**config.mk**
```make
export PLATFORM = asap7
export DESIGN_NAME = shift_add_mult
export DESIGN_NICKNAME = d
export VERILOG_FILES = /design/src/rtl/shift_add_mult.sv
export SDC_FILE = /design/constraint.sdc
export NUM_CORES = 1
export LEC_CHECK = 0
export BUFFER_PORTS_ARGS = -buffer_cell BUFx2_ASAP7_75t_R
export CAP_MARGIN = 20
export CORE_MARGIN = 1.5
export CORE_UTILIZATION = 40
export CORNER = BC
export CTS_CLUSTER_DIAMETER = 15
export DETAILED_ROUTE_END_ITERATION = 12
export PLACE_DENSITY = 0.75
export RECOVER_POWER = 50
export SYNTH_ARGS = -nofsm -noshare
export SYNTH_HDL_FRONTEND = slang
export SYNTH_SLANG_ARGS = --single-unit
```
**constraint.sdc**
```tcl
# times in ps, capacitances in fF
create_clock -name clk -period 430 [get_ports clk]
set_clock_uncertainty 5 [all_clocks]
set_input_delay 64.5 -clock clk [delete_from_list [all_inputs] [get_ports clk]]
set_output_delay 64.5 -clock clk [all_outputs]
set_load 5 [all_outputs]
```
**src/rtl/shift_add_mult.sv**
```systemverilog
// Iterative unsigned WIDTHxWIDTH shift-and-add multiplier. It drives an external
// carry-lookahead adder and folds the adder's sum and carry-out back in on every step.
module shift_add_mult #(
    parameter int WIDTH = 32
) (
    input  logic                 clk,
    input  logic                 rst,
    input  logic                 start,
    input  logic [WIDTH-1:0]     mcand,
    input  logic [WIDTH-1:0]     mplier,
    output logic                 busy,
    output logic                 done,
    output logic [2*WIDTH-1:0]   product,
    output logic [WIDTH-1:0]     add_a,
    output logic [WIDTH-1:0]     add_b,
    output logic                 add_ci,
    input  logic [WIDTH-1:0]     add_sum,
    input  logic                 add_co
);

    localparam int CW = $clog2(WIDTH);
    localparam logic [CW-1:0] LAST = CW'(WIDTH - 1);

    typedef enum logic [1:0] {IDLE = 2'd0, RUN = 2'd1, DONE = 2'd2} state_t;

    state_t             state_q, state_d;
    logic [WIDTH-1:0]   mc_q, mc_d;
    logic [WIDTH-1:0]   acc_hi_q, acc_hi_d;
    logic [WIDTH-1:0]   acc_lo_q, acc_lo_d;
    logic [CW-1:0]      cnt_q, cnt_d;
    logic [2*WIDTH-1:0] product_q, product_d;

    always_ff @(posedge clk or posedge rst) begin
        if (rst) begin
            state_q <= IDLE;
        end else begin
            state_q <= state_d;
        end
    end

    // DONE accepts a new start just like IDLE, which is what allows back-to-back runs.
    always_comb begin
        state_d = state_q;
        case (state_q)
            IDLE:    if (start) state_d = RUN;
            RUN:     if (cnt_q == LAST) state_d = DONE;
            DONE:    state_d = start ? RUN : IDLE;
            default: state_d = IDLE;
        endcase
    end

    always_comb begin
        busy   = 1'b0;
        done   = 1'b0;
        add_a  = '0;
        add_b  = '0;
        add_ci = 1'b0;
        case (state_q)
            RUN: begin
                busy  = 1'b1;
                add_a = acc_hi_q;
                add_b = acc_lo_q[0] ? mc_q : '0;
            end
            DONE:    done = 1'b1;
            default: ;
        endcase
    end

    // The carry-out becomes the new top bit of the 65-bit partial product before the shift.
    always_comb begin
        mc_d      = mc_q;
        acc_hi_d  = acc_hi_q;
        acc_lo_d  = acc_lo_q;
        cnt_d     = cnt_q;
        product_d = product_q;
        if (state_q == RUN) begin
            {acc_hi_d, acc_lo_d} = {add_co, add_sum, acc_lo_q[WIDTH-1:1]};
            cnt_d = cnt_q + CW'(1);
            if (cnt_q == LAST) begin
                product_d = {add_co, add_sum, acc_lo_q[WIDTH-1:1]};
            end
        end else if (start) begin
            mc_d     = mcand;
            acc_hi_d = '0;
            acc_lo_d = mplier;
            cnt_d    = '0;
        end
    end

    always_ff @(posedge clk or posedge rst) begin
        if (rst) begin
            mc_q      <= '0;
            acc_hi_q  <= '0;
            acc_lo_q  <= '0;
            cnt_q     <= '0;
            product_q <= '0;
        end else begin
            mc_q      <= mc_d;
            acc_hi_q  <= acc_hi_d;
            acc_lo_q  <= acc_lo_d;
            cnt_q     <= cnt_d;
            product_q <= product_d;
        end
    end

    assign product = product_q;

endmodule
```
==> impl_metrics.env, run 1 <==
export IMPL_critPathMaxStageDelay_ps=77
export IMPL_synth_top_cell_area_share_pct=50.8
export IMPL_p_leak_nw=71.1
export IMPL_cp_end_kind="output port"
export IMPL_final_cells=1351
export IMPL_power_density_nw_per_um2=20600
export IMPL_synth_cell_area_um2=125
export IMPL_design_core_area_um2=304
export IMPL_clockPowerShare_pct=17.2
export IMPL_dp_cells=1319
export IMPL_gp_congestion=0.564
export IMPL_worst_endpoint_required_ps=361
export IMPL_place_area_um2=147
export IMPL_p_int_mw=1.80
export IMPL_clock_sinks=167
export IMPL_hold_class="input port to register"
export IMPL_final_area_um2=153
export IMPL_crit_buf_inv=2
export IMPL_status="finished clean"
export IMPL_die_h_um=20.6
export IMPL_fmax_mhz=2670
export IMPL_post_route_min_period_ps=374
export IMPL_yosysTopAreaCell="DFFASRHQNx1"
export IMPL_crit_arrival_ps=304
export IMPL_drt_pass1_iterations=4
export IMPL_synth_distinct_cells=27
export IMPL_wl_per_cell_um=2.32
export IMPL_dpl_hpwl_um=2090
export IMPL_area_delta_synth_final_pct=22.6
export IMPL_wl_m4_um=334
export IMPL_wl_m2_um=1130
export IMPL_cts_setup_buffers=0
export IMPL_die_width_um=20.6
export IMPL_cp_slowest_cell="BUFx2"
export IMPL_p_total_mw=3.14
export IMPL_grt_pass1_wl_um=4840
export IMPL_max_slew_margin_pct=34.6
export IMPL_maxCapViolCount=0
export IMPL_detail_route_wirelength_um=3130
export IMPL_cts_hold_fix_buffers=0
export IMPL_layout_setup_ws_ps=56.1
export IMPL_grt_pass1_vias=8558
export IMPL_cts_buffers=17
export IMPL_swShare_pct=42.6
export IMPL_dr_wl_m3_um=1490
export IMPL_grt_util_all_layers_pct=8.76
export IMPL_ys_flop_type="DFFASRHQNx1"
export IMPL_layout_nets=1310
export IMPL_rsz0062_at_grt="false"
export IMPL_clk_pin_slew_ps=15
export IMPL_crit_family="buffers and inverters"
export IMPL_path_max_fanout=37
export IMPL_initial_core_util_pct=41.0
export IMPL_hold_slack_ps=11.8
export IMPL_crit_chain="NAND2x2, BUFx2, NOR2x1, BUFx2"
export IMPL_dp_slack_ps=144
export IMPL_cts_tree="done"
export IMPL_syn_avg_cell_area_um2=0.144
export IMPL_die_area_um2=426
export IMPL_ant_nets=0
export IMPL_clockBufferDepth=2
export IMPL_setup_viol=0
export IMPL_grt_start_max_net_pins=103
export IMPL_criticalPathCategory="register to output port"
export IMPL_drtIter0Drc=273
export IMPL_num_rows=64
export IMPL_n_fill_cell=1598
export IMPL_drc=0
export IMPL_startpoint_type="register"
export IMPL_grt_ovfl_total=0
export IMPL_yosysSeqAreaShare_pct=50.8
export IMPL_utilization_pct=50.2
export IMPL_cts_resized=0
export IMPL_antennaDiodeCount=0
export IMPL_min_period_over_period_pct=87.0
export IMPL_critPathMostFrequentCell="BUFx2"
export IMPL_ys_ff_latch=167
export IMPL_final_hold_viol_count=0
export IMPL_ioPinCount=231
export IMPL_synthTopCellsByArea="DFFASRHQNx1, NOR2x1, OA21x2"
export IMPL_worstMarginPinSlew_ps=209
export IMPL_ir_drop_mv=4.37
export IMPL_via_per_inst=6.95
export IMPL_cts_max_level=4
export IMPL_synthCells=867
export IMPL_power_switching_mw=1.34
export IMPL_root_buffer="BUFx4"
export IMPL_insertion_delay_ps=65
export IMPL_ys_warn_count=1
export IMPL_combPwrFrac_pct=49.1
export IMPL_post_route_cells_drive_above_1_share_pct=34.0
export IMPL_drv_slew=0
export IMPL_synth_async_reset_ratio_pct=100
export IMPL_timing_setup_tns_ps=0
export IMPL_vias=9394
export IMPL_portBuffers=229
export IMPL_sequentialPowerShare_pct=33.6
power by group through the flow:
stage          sequential [mW]  clock (mW)  combinational, mW
6_report                  1.06       0.542               1.55
5_1_grt                   1.07       0.564               1.61
4_1_cts                   1.06       0.547               1.55
3_5_place_dp              1.07           0               1.55
3_3_place_gp              1.07           0               1.54
2_1_floorplan             1.04           0               1.23
state kept, by name, indices dropped and copies added, names as in the netlist:
register	cells
acc_hi_q	32
mc_q	32
state_q	2
product	64
cnt_q	5
acc_lo_q	32
worst reg2reg max path, delay by kind of cell (launching register included):
family / cells / stage delay, ps
AO/OA/AOI/OAI: 1 / 54
AND/OR/NAND/NOR: 1 / 64
buffers and inverters: 3 / 84
flip-flops: 1 / 53
cell families after synthesis:
| kind of cell | count (synthesis) | share of synthesized area, % |
|---|---|---|
| AO/OA/AOI/OAI | 234 | 20.9 |
| flip-flops | 167 | 50.8 |
| buffers and inverters | 224 | 10.4 |
| AND/OR/NAND/NOR | 240 | 17.8 |
| other | 2 | 0.0702 |
routing by layer:
layer / global-route usage [%] / up-vias / share of wire [%]
M6: 0 / 2 / 0
M2: 20.1 / 5126 / 36
M7: 0 / - / 0
M4: 2.97 / 167 / 11
M5: 3.50 / 4 / 5.9
M3: 16.5 / 675 / 47
M1: - / 3420 / -
cell usage in the layout, fill, tap and decap left out, types with 2 or more instances in the layout:
master / count
BUFx3: 9
INVx2: 2
OA21x2: 97
NOR2x1: 129
BUFx2: 234
BUFx6f: 4
AO21x1: 35
INVx1: 134
DFFASRHQNx1: 167
BUFx10: 16
BUFx12: 3
AO221x1: 33
AND3x1: 34
AOI21x1: 32
OA211x2: 33
OR4x1: 65
AND4x1: 3
INVx5: 7
TIEHIx1: 167
OR3x1: 3
final cells by class:
| cell class | instances | area (um^2) | area share, % |
|---|---|---|---|
| Sequential cell | 167 | 63.3 | 41.5 |
| Timing Repair Buffer | 246 | 18.4 | 12.0 |
| Multi-Input combinational cell | 474 | 48.4 | 31.7 |
| Clock inverter | 10 | 1.20 | 0.783 |
| Tap cell | 128 | 3.73 | 2.44 |
| Inverter | 136 | 5.98 | 3.92 |
| Clock buffer | 22 | 4.32 | 2.83 |
| Tie cell | 168 | 7.35 | 4.81 |
worst paths after layout:
kind	from	endpoint	slack, ps	cells past startpoint
setup reg to reg	state_q[1]$_DFFE_PP0P_	product[6]$_DFFE_PP0P_	163	5
hold reg to reg	mc_q[30]$_DFFE_PP0P_	mc_q[30]$_DFFE_PP0P_	36	1
min in group asynchronous	rst	acc_lo_q[3]$_DFFE_PP0P_	46	2
setup / recovery	state_q[1]$_DFFE_PP0P_	add_a[17]	56	4
max in group asynchronous	rst	product[43]$_DFFE_PP0P_	229	3
hold / removal	add_sum[0]	acc_lo_q[31]$_DFFE_PP0P_	12	2
cell usage after synthesis (all sizes together) (2+ instances only):
cell	instances
DFFASRHQN	167
INV	136
NOR2	129
OA21	97
BUF	88
OR4	65
AO21	35
AND3	34
AO221	33
OA211	33
AOI21	32
AND4	3
OR3	3
NOR3	2
(Power assumes the default switching activity.)
==> run 2, diff against run 1 <==
--- a/config.mk
+++ b/config.mk
@@ -8,12 +8,13 @@
 export BUFFER_PORTS_ARGS = -buffer_cell BUFx2_ASAP7_75t_R
 export CAP_MARGIN = 20
 export CORE_MARGIN = 1.5
-export CORE_UTILIZATION = 40
+export CORE_UTILIZATION = 25
 export CORNER = BC
 export CTS_CLUSTER_DIAMETER = 15
 export DETAILED_ROUTE_END_ITERATION = 12
-export PLACE_DENSITY = 0.75
+export PLACE_DENSITY = 0.56
 export RECOVER_POWER = 50
 export SYNTH_ARGS = -nofsm -noshare
 export SYNTH_HDL_FRONTEND = slang
 export SYNTH_SLANG_ARGS = --single-unit
+export TNS_END_PERCENT = 30
==> impl_metrics.env, run 2 (synthesized netlist as in run 1, its figures left out) <==
export IMPL_critPathMostFrequentCell="BUFx3"
export IMPL_insertion_delay_ps=64
export IMPL_worst_endpoint_required_ps=361
export IMPL_ant_nets=0
export IMPL_via_per_inst=6.81
export IMPL_cts_tree="done"
export IMPL_post_route_cells_drive_above_1_share_pct=33.9
export IMPL_timing_rr_start="state_q[1]$_DFFE_PP0P_"
export IMPL_layout_setup_ws_ps=79.8
export IMPL_wl_per_cell_um=2.53
export IMPL_min_period_over_period_pct=81.5
export IMPL_design_core_area_um2=494
export IMPL_worstHoldEndpoint="acc_lo_q[31]$_DFFE_PP0P_"
export IMPL_p_total_mw=3.29
export IMPL_rsz0062_at_grt="false"
export IMPL_initial_core_util_pct=25.2
export IMPL_cts_buffers=17
export IMPL_wl_m2_um=1410
export IMPL_grt_pass1_wl_um=5230
export IMPL_layout_common_cells="BUFx2, DFFASRHQNx1, TIEHIx1, INVx1, NOR2x1"
export IMPL_startpoint_type="register"
export IMPL_num_rows=82
export IMPL_drc=0
export IMPL_worstMarginPinSlew_ps=260
export IMPL_drtIter0Drc=171
export IMPL_cts_setup_buffers=0
export IMPL_crit_chain="BUFx3, NAND2x2, BUFx3, NOR2x1, BUFx2"
export IMPL_path_max_fanout=40
export IMPL_fmax_mhz=2860
export IMPL_final_hold_viol_count=0
export IMPL_portBuffers=229
export IMPL_dp_slack_ps=127
export IMPL_status="finished clean"
export IMPL_gp_congestion=0.534
export IMPL_layout_nets=1313
export IMPL_cp_slowest_cell="NAND2x2"
export IMPL_area_delta_synth_final_pct=24.5
export IMPL_clockBufferDepth=2
export IMPL_drv_slew=0
export IMPL_layout_commonest_cell="BUFx2"
export IMPL_ir_drop_mv=5.28
export IMPL_grt_pass1_vias=8786
export IMPL_die_area_um2=641
export IMPL_power_density_nw_per_um2=21200
export IMPL_min_path_cells=2
export IMPL_grt_ovfl_total=0
export IMPL_max_slew_margin_pct=18.8
export IMPL_vias=9443
export IMPL_dr_wl_m3_um=1620
export IMPL_clock_sinks=167
export IMPL_cts_max_level=4
export IMPL_criticalPathCategory="register to output port"
export IMPL_hp_start="add_sum[0]"
export IMPL_drt_pass1_iterations=4
export IMPL_timing_setup_tns_ps=0
export IMPL_clk_pin_slew_ps=10
export IMPL_critPathMaxStageDelay_ps=47
export IMPL_regToRegSetupSlack_ps=122
export IMPL_ff_latch_area_um2=63.3
export IMPL_cts_resized=0
export IMPL_p_leak_nw=72.9
export IMPL_ff2ff_path_depth=6
export IMPL_detail_route_wirelength_um=3500
export IMPL_grt_util_all_layers_pct=6.62
export IMPL_maxCapViolCount=0
export IMPL_cp_end_kind="output port"
export IMPL_n_fill_cell=2344
export IMPL_ioPinCount=231
export IMPL_wl_m4_um=313
export IMPL_post_route_min_period_ps=350
export IMPL_multi_input_area_um2=48.4
export IMPL_grt_start_max_net_pins=101
export IMPL_cts_hold_fix_buffers=0
export IMPL_die_h_um=25.3
export IMPL_setup_viol=0
export IMPL_largest_register_ff_count=64
export IMPL_r2r_end="product[0]$_DFFE_PP0P_"
export IMPL_die_width_um=25.3
export IMPL_antennaDiodeCount=0
export IMPL_crit_arrival_ps=281
export IMPL_hold_class="input port to register"
export IMPL_dpl_hpwl_um=2360
export IMPL_root_buffer="BUFx8"
## run 2: cell types whose count changed in the layout (fill, tap and decap cells not counted), sizes merged
cell     change
INV          -7
CKINVDC      -1
BUF          +7
## run 2: final cells by class
type | instances | area share [%]
Tap cell | 164 | 3.08
Multi-Input combinational cell | 474 | 31.2
Timing Repair Buffer | 249 | 12.0
Tie cell | 168 | 4.74
Clock buffer | 26 | 4.18
Sequential cell | 167 | 40.8
Clock inverter | 2 | 0.113
Inverter | 136 | 3.85
## run 2: power by group
part / internal (mW) / total, mW / leakage [nW] / switching (mW)
clock network: 0.427 / 0.673 / 6.48 / 0.246
registers: 0.887 / 1.05 / 19.3 / 0.167
logic: 0.627 / 1.56 / 47.1 / 0.932
## run 2: through the flow
stage          cell area, um^2  util, %  cells  hold slack [ps]
2_1_floorplan              132        -   1033             34.5
3_3_place_gp               148     30.1   1357             35.4
3_5_place_dp               149     30.1   1358             35.8
4_1_cts                    155     31.5   1386             9.36
5_1_grt                    155     31.4   1386             8.34
6_report                   155     31.4   1386             12.9
## run 2: layer usage
layer | part of all wire [%] | GRT usage, % | vias up
M3 | 46 | 12.5 | 559
M5 | 4.5 | 2.47 | 0
M2 | 40 | 14.9 | 5299
M4 | 8.9 | 2.68 | 163
M6 | 0 | 0 | 0
M1 | - | - | 3422
M7 | 0 | 0 | -
## run 2: worst max-delay path by stage
stage	start	cells after the start	to	slack (ps)
2_1_floorplan	rst	1	acc_hi_q[0]$_DFFE_PP0P_	46
3_3_place_gp	state_q[1]$_DFFE_PP0P_	6	product[13]$_DFFE_PP0P_	130
3_5_place_dp	state_q[1]$_DFFE_PP0P_	6	product[14]$_DFFE_PP0P_	127
4_1_cts	state_q[1]$_DFFE_PP0P_	5	add_a[2]	68
5_1_grt	state_q[1]$_DFFE_PP0P_	5	add_a[15]	57
6_report	state_q[1]$_DFFE_PP0P_	5	add_a[16]	80
## run 2: worst max-delay path, delay by kind of cell, from the launching register on
| family | cells | cell delay, ps |
|---|---|---|
| and+or+nand+nor | 2 | 61 |
| buffers and inverters | 3 | 99 |
| DFF | 1 | 42 |
==> run 3, diff against run 2 <==
--- a/config.mk
+++ b/config.mk
@@ -12,7 +12,7 @@
 export CORNER = BC
 export CTS_CLUSTER_DIAMETER = 15
 export DETAILED_ROUTE_END_ITERATION = 12
-export PLACE_DENSITY = 0.56
+export PLACE_DENSITY = 0.57
 export RECOVER_POWER = 50
 export SYNTH_ARGS = -nofsm -noshare
 export SYNTH_HDL_FRONTEND = slang
==> constraint.sdc (replaced) <==
# times in ps, capacitances in fF
create_clock -name clk -period 300 [get_ports clk]
set_clock_uncertainty 5 [all_clocks]
set_input_delay 45 -clock clk [delete_from_list [all_inputs] [get_ports clk]]
set_output_delay 45 -clock clk [all_outputs]
set_load 5 [all_outputs]
==> impl_metrics.env, run 3 (synthesized netlist as in run 1, its figures left out) <==
export IMPL_gp_congestion=0.527
export IMPL_min_period_over_period_pct=94.9
export IMPL_worst_endpoint_required_ps=250
export IMPL_cp_end_kind="output port"
export IMPL_die_h_um=25.3
export IMPL_ant_nets=0
export IMPL_grt_util_all_layers_pct=6.63
export IMPL_dp_cells=1369
export IMPL_area_delta_synth_final_pct=29.2
export IMPL_cts_buffers=17
export IMPL_n_fill_cell=2304
export IMPL_power_density_nw_per_um2=29700
export IMPL_cts_max_level=4
export IMPL_hold_class="input port to register"
export IMPL_drc=0
export IMPL_grt_pass1_wl_um=5270
export IMPL_rsz0062_at_grt="false"
export IMPL_final_cells=1457
export IMPL_ff_latch_area_um2=63.3
export IMPL_clock_sinks=167
export IMPL_crit_family="buffers and inverters"
export IMPL_vias=9758
export IMPL_crit_cells=5
export IMPL_cts_tree="done"
export IMPL_max_slew_margin_pct=-31.3
export IMPL_post_route_cells_drive_above_1_share_pct=37.7
export IMPL_p_total_mw=4.79
export IMPL_critPathMaxStageDelay_ps=57
export IMPL_ioPinCount=231
export IMPL_dr_wl_m3_um=1580
export IMPL_fmax_mhz=3510
export IMPL_drv_slew=58
export IMPL_drtIter0Drc=301
export IMPL_clk_pin_slew_ps=11
export IMPL_crit_arrival_ps=235
export IMPL_via_per_inst=6.70
export IMPL_p_leak_nw=77.5
export IMPL_antennaDiodeCount=0
export IMPL_final_hold_viol_count=0
export IMPL_cp_slowest_cell="DFFASRHQNx1"
export IMPL_grt_ovfl_total=0
export IMPL_dpl_hpwl_um=2410
export IMPL_path_max_fanout=26
export IMPL_setup_viol=0
export IMPL_largest_register_ff_count=64
export IMPL_crit_chain="INVx4, NAND2x2, BUFx10, NOR2x1, BUFx2"
export IMPL_utilization_pct=32.6
export IMPL_num_rows=82
export IMPL_detail_route_wirelength_um=3520
export IMPL_criticalPathCategory="register to output port"
export IMPL_design_core_area_um2=494
export IMPL_layout_nets=1382
export IMPL_startpoint_type="register"
export IMPL_min_path_cells=4
export IMPL_wl_per_cell_um=2.41
export IMPL_wl_m4_um=327
export IMPL_failed_checks="max-capacitance violations, max-slew violations"
export IMPL_insertion_delay_ps=60
export IMPL_wl_m2_um=1420
export IMPL_root_buffer="BUFx8"
export IMPL_die_width_um=25.3
export IMPL_post_route_min_period_ps=285
export IMPL_maxCapViolCount=1
export IMPL_layout_common_cells="BUFx2, DFFASRHQNx1, TIEHIx1, INVx1, NOR2x1"
export IMPL_ir_drop_mv=8.10
export IMPL_grt_pass1_vias=9154
export IMPL_status="complete, but fails checks"
export IMPL_worstMarginPinSlew_ps=420
export IMPL_clockBufferDepth=2
export IMPL_drt_pass1_iterations=4
export IMPL_timing_setup_tns_ps=0
export IMPL_crit_buf_inv=3
export IMPL_ff2ff_path_depth=5
export IMPL_portBuffers=229
export IMPL_die_area_um2=641
export IMPL_initial_core_util_pct=25.2
export IMPL_layout_commonest_cell="BUFx2"
export IMPL_multi_input_area_um2=48.5
export IMPL_grt_start_max_net_pins=101
[run 3: metal layers]
layer | vias to the layer above | track usage, % | share of wire, %
M4 | 154 | 2.58 | 9.3
M1 | 3562 | - | -
M6 | 0 | 0 | 0
M5 | 0 | 2.70 | 5.1
M3 | 649 | 12.2 | 45
M7 | - | 0 | 0
M2 | 5393 | 15.2 | 40
[run 3: worst paths after layout]
check	startpoint	endpoint	slack (ps)
min reg2reg	mc_q[25]$_DFFE_PP0P_	mc_q[25]$_DFFE_PP0P_	36
max	state_q[0]$_DFFE_PP0P_	add_a[15]	15
min in group asynchronous	rst	acc_hi_q[14]$_DFFE_PP0P_	77
min	mcand[13]	mc_q[13]$_DFFE_PP0P_	4
max reg2reg	state_q[1]$_DFFE_PP0P_	product[33]$_DFFE_PP0P_	51
max in group asynchronous	rst	product[21]$_DFFE_PP0P_	56
[run 3: timing repair]
item / 4_1_cts / 5_1_grt
hold buffers: 56 / 0
setup endpoints to repair: 23 / 45
resized for setup: 2 / 5
cloned: 0 / 1
pin swaps: 0 / 1
setup buffers: 0 / 1
endpoints found under the hold margin: 56 / 0
[run 3: layout make-up]
class / count / share of cell area [%]
Multi-Input combinational cell: 474 / 30.1
Clock inverter: 5 / 0.272
Tap cell: 164 / 2.97
Clock buffer: 25 / 4.08
Sequential cell: 167 / 39.3
Inverter: 136 / 3.73
Timing Repair Buffer: 318 / 15.0
Tie cell: 168 / 4.56
[run 3: through the flow]
stage | hold slack, ps | cell area (um^2) | setup slack (ps)
after CTS | 0.0149 | 161 | 0.0631
final | 4.23 | 161 | 15.2
after global placement | 35.4 | 150 | 54.9
after global routing | 0.459 | 161 | 1.14
after floorplan | 34.5 | 132 | 69.0
after detailed placement | 35.8 | 150 | 58.8
[run 3: worst min-delay path, stage by stage]
cell and delay, ps:
BUFx2 11, INVx1 4, OA211x2 16, AOI21x1 5
[run 3: where the power goes]
group	leakage, nW	internal, mW	total (mW)	switching, mW
combinational	51.4	0.927	2.28	1.35
sequential	19.3	1.27	1.51	0.240
clock	6.82	0.628	0.993	0.365
total	77.5	2.83	4.79	1.96
